--- src/rtl/alu_share_ctrl.sv ---
// Round-robin sharer of one alu_8bit between two valid/ready requesters; result returned on a tagged response channel.
// Accept-to-rsp_valid is ALU_LAT+1 cycles; a stalled response (rsp_ready low) holds the block and blocks new grants.
module alu_share_ctrl #(
    parameter int W       = 8,
    parameter int ALU_LAT = 1
) (
    input  logic         clk,
    input  logic         rst,
    input  logic         req0_valid,
    output logic         req0_ready,
    input  logic [W-1:0] req0_a,
    input  logic [W-1:0] req0_b,
    input  logic [2:0]   req0_sel,
    input  logic         req1_valid,
    output logic         req1_ready,
    input  logic [W-1:0] req1_a,
    input  logic [W-1:0] req1_b,
    input  logic [2:0]   req1_sel,
    output logic [W-1:0] alu_a,
    output logic [W-1:0] alu_b,
    output logic [2:0]   alu_sel,
    input  logic [W-1:0] alu_result,
    input  logic         alu_cout,
    output logic         rsp_valid,
    input  logic         rsp_ready,
    output logic [W-1:0] rsp_result,
    output logic         rsp_cout,
    output logic         rsp_id,
    output logic         busy,
    output logic [15:0]  op_count
);

    typedef enum logic [1:0] {
        IDLE = 2'd0,
        EXEC = 2'd1,
        RESP = 2'd2
    } state_t;

    typedef struct packed {
        logic [W-1:0] a;
        logic [W-1:0] b;
        logic [2:0]   sel;
    } op_t;

    localparam logic [3:0] LAT_INIT = 4'(ALU_LAT - 1);

    state_t     state;
    state_t     next_state;
    logic       last_grant;
    logic [3:0] lat_cnt;
    op_t        op_q;
    op_t        op_in;
    logic       id_q;
    logic       grant0;
    logic       grant1;
    logic       take;
    logic       take_id;

    // On a tie the requester that did not win last time is granted.
    always_comb begin
        grant0 = 1'b0;
        grant1 = 1'b0;
        if (req0_valid && req1_valid) begin
            grant0 = last_grant;
            grant1 = ~last_grant;
        end else begin
            grant0 = req0_valid;
            grant1 = req1_valid;
        end
    end

    assign req0_ready = (state == IDLE) & grant0;
    assign req1_ready = (state == IDLE) & grant1;
    assign take       = req0_ready | req1_ready;
    assign take_id    = req1_ready;

    always_comb begin
        op_in = '{a: req0_a, b: req0_b, sel: req0_sel};
        if (take_id) begin
            op_in = '{a: req1_a, b: req1_b, sel: req1_sel};
        end
    end

    always_ff @(posedge clk) begin
        if (rst) begin
            state <= IDLE;
        end else begin
            state <= next_state;
        end
    end

    always_comb begin
        next_state = state;
        rsp_valid  = 1'b0;
        busy       = 1'b1;
        case (state)
            IDLE: begin
                busy = 1'b0;
                if (take) begin
                    next_state = EXEC;
                end
            end
            EXEC: begin
                if (lat_cnt == 4'd0) begin
                    next_state = RESP;
                end
            end
            RESP: begin
                rsp_valid = 1'b1;
                if (rsp_ready) begin
                    next_state = IDLE;
                end
            end
            default: begin
                next_state = IDLE;
            end
        endcase
    end

    // Operands stay registered after the response so the ALU inputs only move on a new accept.
    always_ff @(posedge clk) begin
        if (rst) begin
            op_q       <= '0;
            id_q       <= 1'b0;
            last_grant <= 1'b1;
            lat_cnt    <= 4'd0;
            rsp_result <= '0;
            rsp_cout   <= 1'b0;
            rsp_id     <= 1'b0;
            op_count   <= 16'd0;
        end else begin
            if (take) begin
                op_q       <= op_in;
                id_q       <= take_id;
                last_grant <= take_id;
                lat_cnt    <= LAT_INIT;
            end
            if (state == EXEC) begin
                if (lat_cnt != 4'd0) begin
                    lat_cnt <= lat_cnt - 4'd1;
                end else begin
                    rsp_result <= alu_result;
                    rsp_cout   <= alu_cout;
                    rsp_id     <= id_q;
                end
            end
            if (rsp_valid && rsp_ready) begin
                op_count <= op_count + 16'd1;
            end
        end
    end

    assign alu_a   = op_q.a;
    assign alu_b   = op_q.b;
    assign alu_sel = op_q.sel;

endmodule

--- config.mk ---
export PLATFORM = asap7
export DESIGN_NAME = alu_share_ctrl
export DESIGN_NICKNAME = d
export VERILOG_FILES = /design/src/rtl/alu_share_ctrl.sv
export SDC_FILE = /design/constraint.sdc
export NUM_CORES = 1
export LEC_CHECK = 0
export ABC_AREA = 1
export BUFFER_PORTS_ARGS = -buffer_cell BUFx2_ASAP7_75t_R
export CAP_MARGIN = 10
export CORE_ASPECT_RATIO = 2
export CORE_MARGIN = 1.5
export CORE_UTILIZATION = 48
export CORNER = TC
export CTS_BUF_LIST = BUFx4_ASAP7_75t_R BUFx8_ASAP7_75t_R BUFx16f_ASAP7_75t_R
export DETAILED_ROUTE_END_ITERATION = 10
export PLACE_DENSITY = 0.79
export SLEW_MARGIN = 20
export SYNTH_ARGS = -nofsm -noshare
export SYNTH_HDL_FRONTEND = slang
export SYNTH_SLANG_ARGS = --single-unit
--- constraint.sdc ---
# times in ps, capacitances in fF
create_clock -name clk -period 220 [get_ports clk]
set_input_delay 11 -clock clk [delete_from_list [all_inputs] [get_ports clk]]
set_output_delay 11 -clock clk [all_outputs]
set_load 5 [all_outputs]
Word-level counts from Yosys, hierarchy flattened
Index checks and enable logic that the tools add are counted.
{"block": "totals", "reg_bits": 53, "out_inout_bits": 49, "wordCells": 42}
{"block": "op_classes", "add_sub_neg": 2, "eq_ne": 5, "mux": 12, "bitwise_logic": 5, "reduce_logical": 7}
{"operator": "two-way mux 19 bit", "count": 1}
{"operator": "adder 16 x 1 -> 16 bit, second input constant", "count": 1}
{"operator": "two-way mux 4 bit", "count": 3}
{"operator": "two-way mux 2 bit", "count": 3}
{"operator": "!= test 2 bit, second input constant", "count": 3}
{"operator": "case mux 2 bit (3 select lines)", "count": 1}
{"operator": "logical NOT 4 bit", "count": 1}
{"operator": "two-way mux 1 bit", "count": 4}
{"operator": "nonzero test 4 bit", "count": 1}
{"operator": "subtractor 4 x 1 -> 4 bit, second input constant", "count": 1}
{"operator": "AND reduction 3 bit", "count": 1}
{"operator": "bitwise AND 1 bit", "count": 2}
{"operator": "equality test 2 x 1 -> 1 bit, second input constant", "count": 1}
{"operator": "equality test 2 bit, second input constant", "count": 1}
{"operator": "logical AND 1 bit", "count": 2}
{"operator": "logical NOT 2 bit", "count": 1}
{"operator": "NOT 1 bit", "count": 2}
{"operator": "AND reduction 2 bit", "count": 1}
{"operator": "OR 1 bit", "count": 1}

Logic depth before layout (Yosys ltp)
Gate-level depths: netlist of run 1.
{"block": "depth", "depth_word": 7, "ltp_mapped": 8}

Worst setup path before layout of run 1
No wires, ideal clock.
{"block": "synth_path", "path_type": "register -> register", "startpoint": "register state[0]", "endpoint": "register op_count[11]", "setup_ps": 20.2, "arrival_ps": 227.6, "t_required_ps": 199.8, "setup_slack_ps": -27.8, "stages_incl_launch_ff": 8, "path_cell_list": "DFFHQNx1 -> NAND3x2 -> NOR2x2 -> NAND2x2 -> NOR2x2 -> NAND2x2 -> NAND2x1 -> NOR2x2"}
{"block": "synth_via", "elab_chain_len": 3}
{"element": "start: declaration", "line_no": "47", "text": "state_t state;"}
{"element": "start signal: assignment", "line_no": "88", "text": "state <= next_state;"}
{"element": "equality test 2 bit", "line_no": "96", "text": "case (state)"}
{"element": "two-way mux 1 bit", "line_no": "96"}
{"element": "logical AND 1 bit", "line_no": "147", "text": "if (rsp_valid && rsp_ready) begin"}
{"element": "end signal: assignment", "line_no": "148", "text": "op_count <= op_count + 16'd1;"}
{"element": "end: declaration", "line_no": "30", "text": "output logic [15:0] op_count"}
Every way passes these cells.
A chain may end at the register's enable or synchronous reset.

Worst setup path after layout of run 1
{"block": "layout_path", "startpoint": "register state[0]", "endpoint": "register op_q, in the netlist alu_a[6]"}
{"block": "layout_via", "elab_chain_len": 3, "word_cells_on_any_way": 5}
{"element": "logical NOT 2 bit *", "line_no": "72, 73"}
{"element": "bitwise AND 1 bit, on equally long branches", "line_no": "73, 72"}
{"element": "two-way mux 19 bit or OR 1 bit (tied branches)", "line_no": "79, 74"}
{"element": "end signal: assignment", "line_no": "133", "text": "op_q <= op_in;"}
{"element": "end: declaration", "line_no": "51", "text": "op_t op_q;"}
Mark *: on every way between the ends. The rest lies on a longest branch, timed or not.

==> impl_metrics.toml, run 1 <==
[outcome]
status = "finished with violations"
violations = "negative setup slack"

[global_route]
grt_overflow = 0
grtUsageTotal_pct = 8.71
grt_max_degree = 32
grt_pass1_wl_mm = 1.73
grt_pass1_vias = 3822

[power_and_ir_drop]
power_frac_seq_pct = 41.0
clkPwrFrac_pct = 17.9
peakVddDrop_mv = 3.79
p_per_area_nw_per_um2 = 12400
p_leak_nw = 62.3
swShare_pct = 34.7
switchingPower_mw = 0.275
p_comb_share_pct = 41.1
p_int_mw = 0.518

[routing]
drc = 0
dr_total_vias = 3799
dr.pass1.iters = 4
ant_nets = 0
wl_mm = 1.11
via_per_inst = 5.71
post_drt_wl_per_cell_um = 1.67
drtIter0Drc = 67

[clocking]
cts_tree = "done"
clk_pin_slew_ps = 30
ctsLongestPathBuffers = 2
h-tree-depth = 2
clock_latency_ps = 59
root_buffer = "BUFx4"
clkSinkCount = 53
cts_made_buffers = 5

[place]
hpwl_um = 785
pre_cts_ws_ps = -11.3
gp_congestion = 0.537
place_area_um2 = 54.8
io_buffers = 100

[timing]
tightest_slew_ps = 78.0
whs_ps = 2.00
clock.fmax_mhz = 4190
relSlewSlack_pct = 75.6
finClkSkew_ps = 3.43
final.setup.worst_slack_ps = -18.6
hold_viol = 0
post-route-min-period_ps = 239
rsz0062_at_grt = "true"
timing.final.crit_share_pct = 108
setup_viol = 49
slew_viol_final = 0

[yosys]
synthTopCellsByArea = "DFFHQNx1, OA21x2, AOI21x1, NAND2x1, OAI21x1"
synth_seq_cells = 53
syn_nets = 405
synth_top_area_cell = "DFFHQNx1"
synth_area_um2 = 42.2
synthCells = 353
ys_types = 24
synth_area_per_cell_um2 = 0.120
yosysTopAreaCellShare_pct = 36.6
ys_warn_count = 1
yosysSeqAreaShare_pct = 36.6

[floorplanning]
start_util_pct = 49.5
die_h_um = 16.3
die_w_um = 9.63
dieArea_um2 = 157
core_um2 = 85.4
ios = 101
num_rows = 48

[critical_path]
crit_type = "register to register"
cp.required_ps = 266
rrSetupSlack_ps = -19
endpoint_kind = "register"
worstPathArrival_ps = 284
startpoint_type = "register"
critical_path.max_fanout = 5

[cells_and_area]
fill_cells = 425
n_antenna_cell = 0
drive_above_1_share_pct = 54.8
fin_area_um2 = 64.1
area.sequential_um2 = 15.5
syn2layout_area_growth_pct = 51.7
fin_nets = 620
multi_input_area_um2 = 23.0

[job]
drv_cap = 0

[worst_hold_path]
min_path_type = "input pin to register"
[layout make-up]
type,instances,area share (%)
Tap cell,96,4.37
Inverter,62,4.62
Clock inverter,3,0.319
Multi-Input combinational cell,219,35.9
Timing Repair Buffer,226,29.7
Clock buffer,5,0.797
Timing Repair inverter,1,0.159
Sequential cell,53,24.1
[kinds of logic (layout without fill, tap and decap cells)]
family                 after synthesis  in the layout  synth area share, %
buffers and inverters               81            297                 10.0
AO/OA/AOI/OAI                      106            106                 27.7
flip-flops                          53             53                 36.6
AND/OR/NAND/NOR                    112            112                 25.3
XOR/XNOR                             1              1                0.380
[metal layers]
metal	wire length (um)	global-route usage, %	up-vias
M6	0	0	0
M2	325	14.3	1974
M1	-	-	1556
M3	643	21.0	196
M5	76	4.17	0
M4	63	2.11	73
M7	0	0	-
[state kept, by name, indices dropped and copies added, names as in the netlist, 2 cells and up]
name        flops
state           2
alu_b           8
alu_sel         3
lat_cnt         4
rsp_result      8
op_count       16
alu_a           8
[Yosys cell counts]
| cell type | n |
|---|---|
| BUFx2 | 13 |
| OR4x1 | 1 |
| OR2x2 | 1 |
| INVx2 | 4 |
| NAND2x2 | 3 |
| XOR2x2 | 1 |
| NOR2x2 | 4 |
| NAND3x1 | 2 |
| AO21x1 | 7 |
| OR3x1 | 5 |
| INVx1 | 58 |
| AOI21x1 | 28 |
| AND3x1 | 26 |
| OA21x2 | 44 |
| AND2x2 | 6 |
| NAND2x1 | 35 |
| AOI211x1 | 3 |
| AND4x1 | 2 |
| BUFx3 | 6 |
| NAND3x2 | 1 |
| NOR3x1 | 1 |
| OAI21x1 | 24 |
| NOR2x1 | 25 |
| DFFHQNx1 | 53 |
[stage by stage]
step           std cells  setup TNS (ps)  power, mW  util (%)
5_1_grt              665           -1018      0.816      75.0
4_1_cts              655            -462      0.773      73.4
3_5_place_dp         572            -124      0.588      64.2
2_1_floorplan        353            -260      0.524         -
3_3_place_gp         572           -34.6      0.586      64.2
6_report             665            -610      0.793      75.0
[worst max-delay path, stage by stage (launching register included)]
cell      delay, ps
DFFHQNx2         69
NAND2x2          17
BUFx6f           22
BUFx6f           16
AOI21x1          26
BUFx6f           29
BUFx6f           20
OAI21x1          11
AOI21x1          12
[power groups by stage]
stage | clock network, mW | logic, mW | registers, mW
3_3_place_gp | 0 | 0.247 | 0.338
3_5_place_dp | 0 | 0.250 | 0.338
2_1_floorplan | 0 | 0.186 | 0.338
5_1_grt | 0.151 | 0.339 | 0.326
6_report | 0.142 | 0.326 | 0.325
4_1_cts | 0.143 | 0.305 | 0.325
[path summary, 6_finish.rpt]
kind | startpoint | end | cells past startpoint
max reg2reg | state[0] | alu_a[6] | 8
max | state[0] | alu_a[6] | 8
min | req0_a[4] | alu_a[4] | 5
min reg2reg | rsp_id | rsp_id | 1
[cells in the final DEF (no fill, tap or decap), drive strengths merged]
master,instances
OR3,5
NOR2,29
NOR3,1
AOI21,28
AND3,26
OR4,1
BUF,231
NAND2,38
OR2,1
AND2,6
OA21,44
INV,66
NAND3,3
XOR2,1
AND4,2
OAI21,24
DFFHQN,53
AO21,7
AOI211,3
[repair_timing]
item / CTS / global route
resized for setup: 37 / 20
pin swaps: 8 / 15
hold buffers: 58 / 0
endpoints found under the setup margin: 33 / 54
endpoints found under the hold margin: 35 / 0
setup buffers: 16 / 6
gates cloned: 1 / 4
(Power assumes the default switching activity.)
==> run 2: changes to the inputs <==
TNS_END_PERCENT = 30   (was not set)
==> run 2 against run 1 <==
  * The run still ends with negative setup slack unresolved
  * Sequential cell count is the same
  * Count of clock-buffer cells in the layout grew 3
  * Final area grew 1.0%
  * Setup slack lost 3.0 ps
  * Critical endpoint is now req0_ready
  * Largest power group is now registers
==> impl_metrics.toml, run 2 (same netlist as run 1, synthesis figures left out) <==
[critical_path]
crit_path_end = "req0_ready"
cp.required_ps = 209
critical_path.max_stage_delay_ps = 61
crit_chain = "BUFx3 -> AO21x1 -> OR2x2 -> INVx2 -> BUFx6f"
startpoint = "last_grant"
reg2reg_depth = 8
cp.buffers_inverters = 3
crit_family = "flip-flops"
r2r-start = "state[0]"
crit_type = "register to primary output"
worstSetupPathDepth = 5
startpoint_type = "register"
critical_path.max_fanout = 2
crit_path_top_delay_cell = "DFFHQNx1"
endpoint_kind = "primary output"
r2r-end = "op_count[11]"
rrSetupSlack_ps = -18
worstPathArrival_ps = 231

[cells_and_area]
fin_nets = 623
syn2layout_area_growth_pct = 53.3
final_common_cell = "BUFx2"
n_antenna_cell = 0
fin_area_um2 = 64.7
largest_reg_flops = 16
drive_above_1_share_pct = 54.4
fin_cells = 668
regMostFlops = "op_count"
layout_common_cells = "BUFx2, INVx1, DFFHQNx1"

[place]
hpwl_um = 759
dp.cells = 568
place_area_um2 = 54.6
io_buffers = 100
gp_congestion = 0.530

[clocking]
clkSinkCount = 53
root_buffer = "BUFx4"
ctsLongestPathBuffers = 2
cts_tree = "done"
clk_pin_slew_ps = 33
clock_latency_ps = 61
cts_made_buffers = 5
h-tree-depth = 2

[worst_hold_path]
min_path_type = "input pin to register"
hold_start = "req1_b[1]"

[routing]
dr.pass1.iters = 4
drc = 0
wl_mm = 1.15
ant_nets = 0
post_drt_wl_per_cell_um = 1.72
drtIter0Drc = 37
via_per_inst = 5.72
dr_total_vias = 3823

[floorplanning]
die_w_um = 9.63
core_um2 = 85.4
die_h_um = 16.3
start_util_pct = 49.5
ios = 101
dieArea_um2 = 157
num_rows = 48

[timing]
hold_viol = 0
final.setup.worst_slack_ps = -21.6
slew_viol_final = 0
finClkSkew_ps = 4.84
timing.final.crit_share_pct = 110
rsz0062_at_grt = "true"
setup_viol = 48
tightest_slew_ps = 66.8
clock.fmax_mhz = 4140
post-route-min-period_ps = 242
relSlewSlack_pct = 79.1

[global_route]
grt_overflow = 0
grtUsageTotal_pct = 9.14
grt_pass1_vias = 4015
grt_pass1_wl_mm = 1.82
grt_max_degree = 32

[job]
drv_cap = 0

[outcome]
violations = "negative setup slack"
status = "finished with violations"

[power_and_ir_drop]
p_leak_nw = 62.8
p_per_area_nw_per_um2 = 13700
peakVddDrop_mv = 5.06
run 2: cell type report:
cell class	count	area, um^2
repair buffers	230	19.3
inverters	62	2.86
well taps	96	2.80
clock buffers	8	1.47
fillers	411	20.7
flip-flops and latches	53	15.5
multi-input cells	219	22.8
run 2: routing by layer:
layer / track usage (%) / vias to the layer above / routed length, um
M1: - / 1562 / -
M3: 21.6 / 206 / 644
M7: 0 / - / 0
M4: 3.26 / 64 / 96
M2: 15.0 / 1991 / 335
M6: 0 / 0 / 0
M5: 3.78 / 0 / 69
run 2: worst min path at each step:
stage,cells past startpoint,to
6_report,5,alu_b[1]
5_1_grt,5,alu_a[0]
4_1_cts,5,alu_b[1]
3_5_place_dp,2,rsp_result[5]
3_3_place_gp,2,rsp_result[1]
2_1_floorplan,1,rsp_cout
run 2: tightest hold or removal path: stages:
cell     delay [ps]
BUFx2            15
BUFx2            17
AND3x1           16
OAI21x1          12
AOI21x1           9
run 2: timing repair:
action	in CTS	in global routing
setup buffers	16	2
hold buffers	69	2
cloned	3	1
gates resized for setup	34	7
endpoints found under the hold margin	34	2
pin swaps	13	9
setup endpoints to repair	38	53
run 2: stage by stage:
stage | utilization (%) | TNS, ps | power (mW) | setup WS, ps | hold WS (ps)
2_1_floorplan | - | -350 | 0.523 | -22.3 | 21.8
3_3_place_gp | 63.9 | -122 | 0.585 | -6.72 | 38.5
3_5_place_dp | 63.9 | -210 | 0.587 | -10.6 | 38.5
4_1_cts | 75.2 | -418 | 0.876 | -18.2 | 0.00906
5_1_grt | 75.8 | -859 | 0.905 | -29.7 | -0.112
6_report | 75.8 | -527 | 0.885 | -21.6 | 0.693
run 2: power breakdown:
group | switching, mW | leakage (nW) | internal [mW]
Sequential | 0.00806 | 11.8 | 0.317
Combinational | 0.171 | 48.8 | 0.154
Clock | 0.102 | 2.13 | 0.133
Total | 0.281 | 62.8 | 0.604
==> run 3: changes to the inputs <==
CTS_BUF_LIST = BUFx8_ASAP7_75t_R BUFx16f_ASAP7_75t_R   (was BUFx4_ASAP7_75t_R BUFx8_ASAP7_75t_R BUFx16f_ASAP7_75t_R)
==> run 3 against run 2 <==
  * The run still ends with negative setup slack unresolved
  * Worst hold slack better by 7.5 ps
  * Final cell count down 3.7%
  * Setup slack better by 7.3 ps
  * Die area unchanged
  * First-iteration DRC count up 76%
  * Clock skew down 1.9 ps
  * Sequential cell count unchanged
  * Sequential power about the same
==> impl_metrics.toml, run 3 (same netlist as run 1, synthesis figures left out) <==
[timing]
final.setup.worst_slack_ps = -14.2
clock.fmax_mhz = 4270
post-route-min-period_ps = 234
finClkSkew_ps = 2.93
timing.final.crit_share_pct = 106
hold_viol = 0
rsz0062_at_grt = "true"
relSlewSlack_pct = 78.6
tightest_slew_ps = 68.6
setup_viol = 45
slew_viol_final = 0
fin_setup_tns_ps = -355

[cells_and_area]
area.sequential_um2 = 15.5
fin_cells = 643
regMostFlops = "op_count"
largest_reg_flops = 16
fill_cells = 424
drive_above_1_share_pct = 52.3
n_antenna_cell = 0
fin_nets = 598
layout_common_cells = "BUFx2, INVx1, DFFHQNx1"
final_common_cell = "BUFx2"
multi_input_area_um2 = 22.9
syn2layout_area_growth_pct = 48.1

[outcome]
status = "finished with violations"
violations = "negative setup slack"

[clocking]
clock_latency_ps = 50
h-tree-depth = 2
cts_made_buffers = 5
clkSinkCount = 53
clk_pin_slew_ps = 20
root_buffer = "BUFx8"
cts_tree = "done"
ctsLongestPathBuffers = 2

[place]
hpwl_um = 759
io_buffers = 100
gp_congestion = 0.530
dp.cells = 568
pre_cts_ws_ps = -10.6

[power_and_ir_drop]
p_per_area_nw_per_um2 = 14200
clkPwrFrac_pct = 30.7
power_frac_seq_pct = 36.7
p_leak_nw = 60.0
peakVddDrop_mv = 5.89
switchingPower_mw = 0.272
p_comb_share_pct = 32.6
p_int_mw = 0.616
swShare_pct = 30.7

[critical_path]
r2r-start = "state[1]"
critical_path.max_fanout = 10
critical_path.max_stage_delay_ps = 66
crit_path_top_delay_cell = "DFFHQNx1"
cp.buffers_inverters = 3
endpoint_kind = "register"
crit_chain = "NAND2x2 -> BUFx6f -> BUFx6f -> AOI21x1 -> BUFx4f -> OAI21x1 -> AOI21x1"
worstPathArrival_ps = 271
cp.required_ps = 257
crit_family = "buffers and inverters"
crit_type = "register to register"
startpoint_type = "register"
startpoint = "state[1]"

[floorplanning]
core_um2 = 85.4
ios = 101
dieArea_um2 = 157
die_h_um = 16.3
num_rows = 48
die_w_um = 9.63
start_util_pct = 49.5

[global_route]
grt_max_degree = 32
grt_overflow = 0
grt_pass1_vias = 3845
grtUsageTotal_pct = 8.69
grt_pass1_wl_mm = 1.73

[routing]
dr.pass1.iters = 4
drc = 0
m3_length_um = 593
drtIter0Drc = 65
wl_m4_um = 89
dr_total_vias = 3695
post_drt_wl_per_cell_um = 1.66
via_per_inst = 5.75
ant_nets = 0
wl_mm = 1.07
wl_m2_um = 315

[job]
drv_cap = 0

[worst_hold_path]
min_path_type = "input pin to register"
hold_start = "rst"
==> run 3: through the flow <==
step / power, mW / cell area (um^2) / util [%] / hold WS (ps)
2_1_floorplan: 0.523 / 42.2 / - / 21.8
3_3_place_gp: 0.585 / 54.6 / 63.9 / 38.5
3_5_place_dp: 0.587 / 54.6 / 63.9 / 38.5
4_1_cts: 0.890 / 62.5 / 73.2 / 7.86
5_1_grt: 0.910 / 62.5 / 73.3 / 9.73
6_report: 0.888 / 62.5 / 73.3 / 8.15
==> run 3: final cells by class <==
class | instances | share of cell area [%]
Inverter | 62 | 4.50
Multi-Input combinational cell | 219 | 36.7
Sequential cell | 53 | 24.7
Tap cell | 96 | 4.48
Clock buffer | 8 | 2.94
Timing Repair Buffer | 205 | 26.7
==> run 3: final timing paths <==
check	to	slack [ps]	cells after the start
worst max register to register	alu_b[6]	-14	7
worst min-delay path	alu_a[1]	8	3
worst max-delay path	alu_b[6]	-14	7
worst min register to register	rsp_id	53	1
==> run 3: power groups by stage <==
stage               combinational (mW)  sequential [mW]  clock [mW]
global route                     0.302            0.327       0.281
finish                           0.289            0.326       0.273
CTS                              0.289            0.327       0.275
floorplan                        0.185            0.338           0
detailed placement               0.248            0.339           0
global placement                 0.246            0.339           0
==> run 3: tightest hold or removal path, cell delays in order <==
cell and delay, ps:
BUFx2 15, BUFx6f 31, AOI21x1 13
==> run 3: layer usage <==
| metal | track usage [%] | vias to the layer above | part of all wire (%) |
|---|---|---|---|
| M1 | - | 1511 | - |
| M2 | 14.6 | 1907 | 29 |
| M3 | 20.4 | 218 | 56 |
| M4 | 2.81 | 59 | 8.3 |
| M5 | 3.75 | 0 | 6.5 |
| M6 | 0 | 0 | 0 |
| M7 | 0 | - | 0 |
==> run 3: what timing repair did <==
action	in CTS	in global routing
setup buffers	9	0
hold buffers	56	0
gates resized for setup	26	1
endpoints found under the hold margin	28	0
cloned	2	0
endpoints found under the setup margin	35	52
pin swaps	17	4
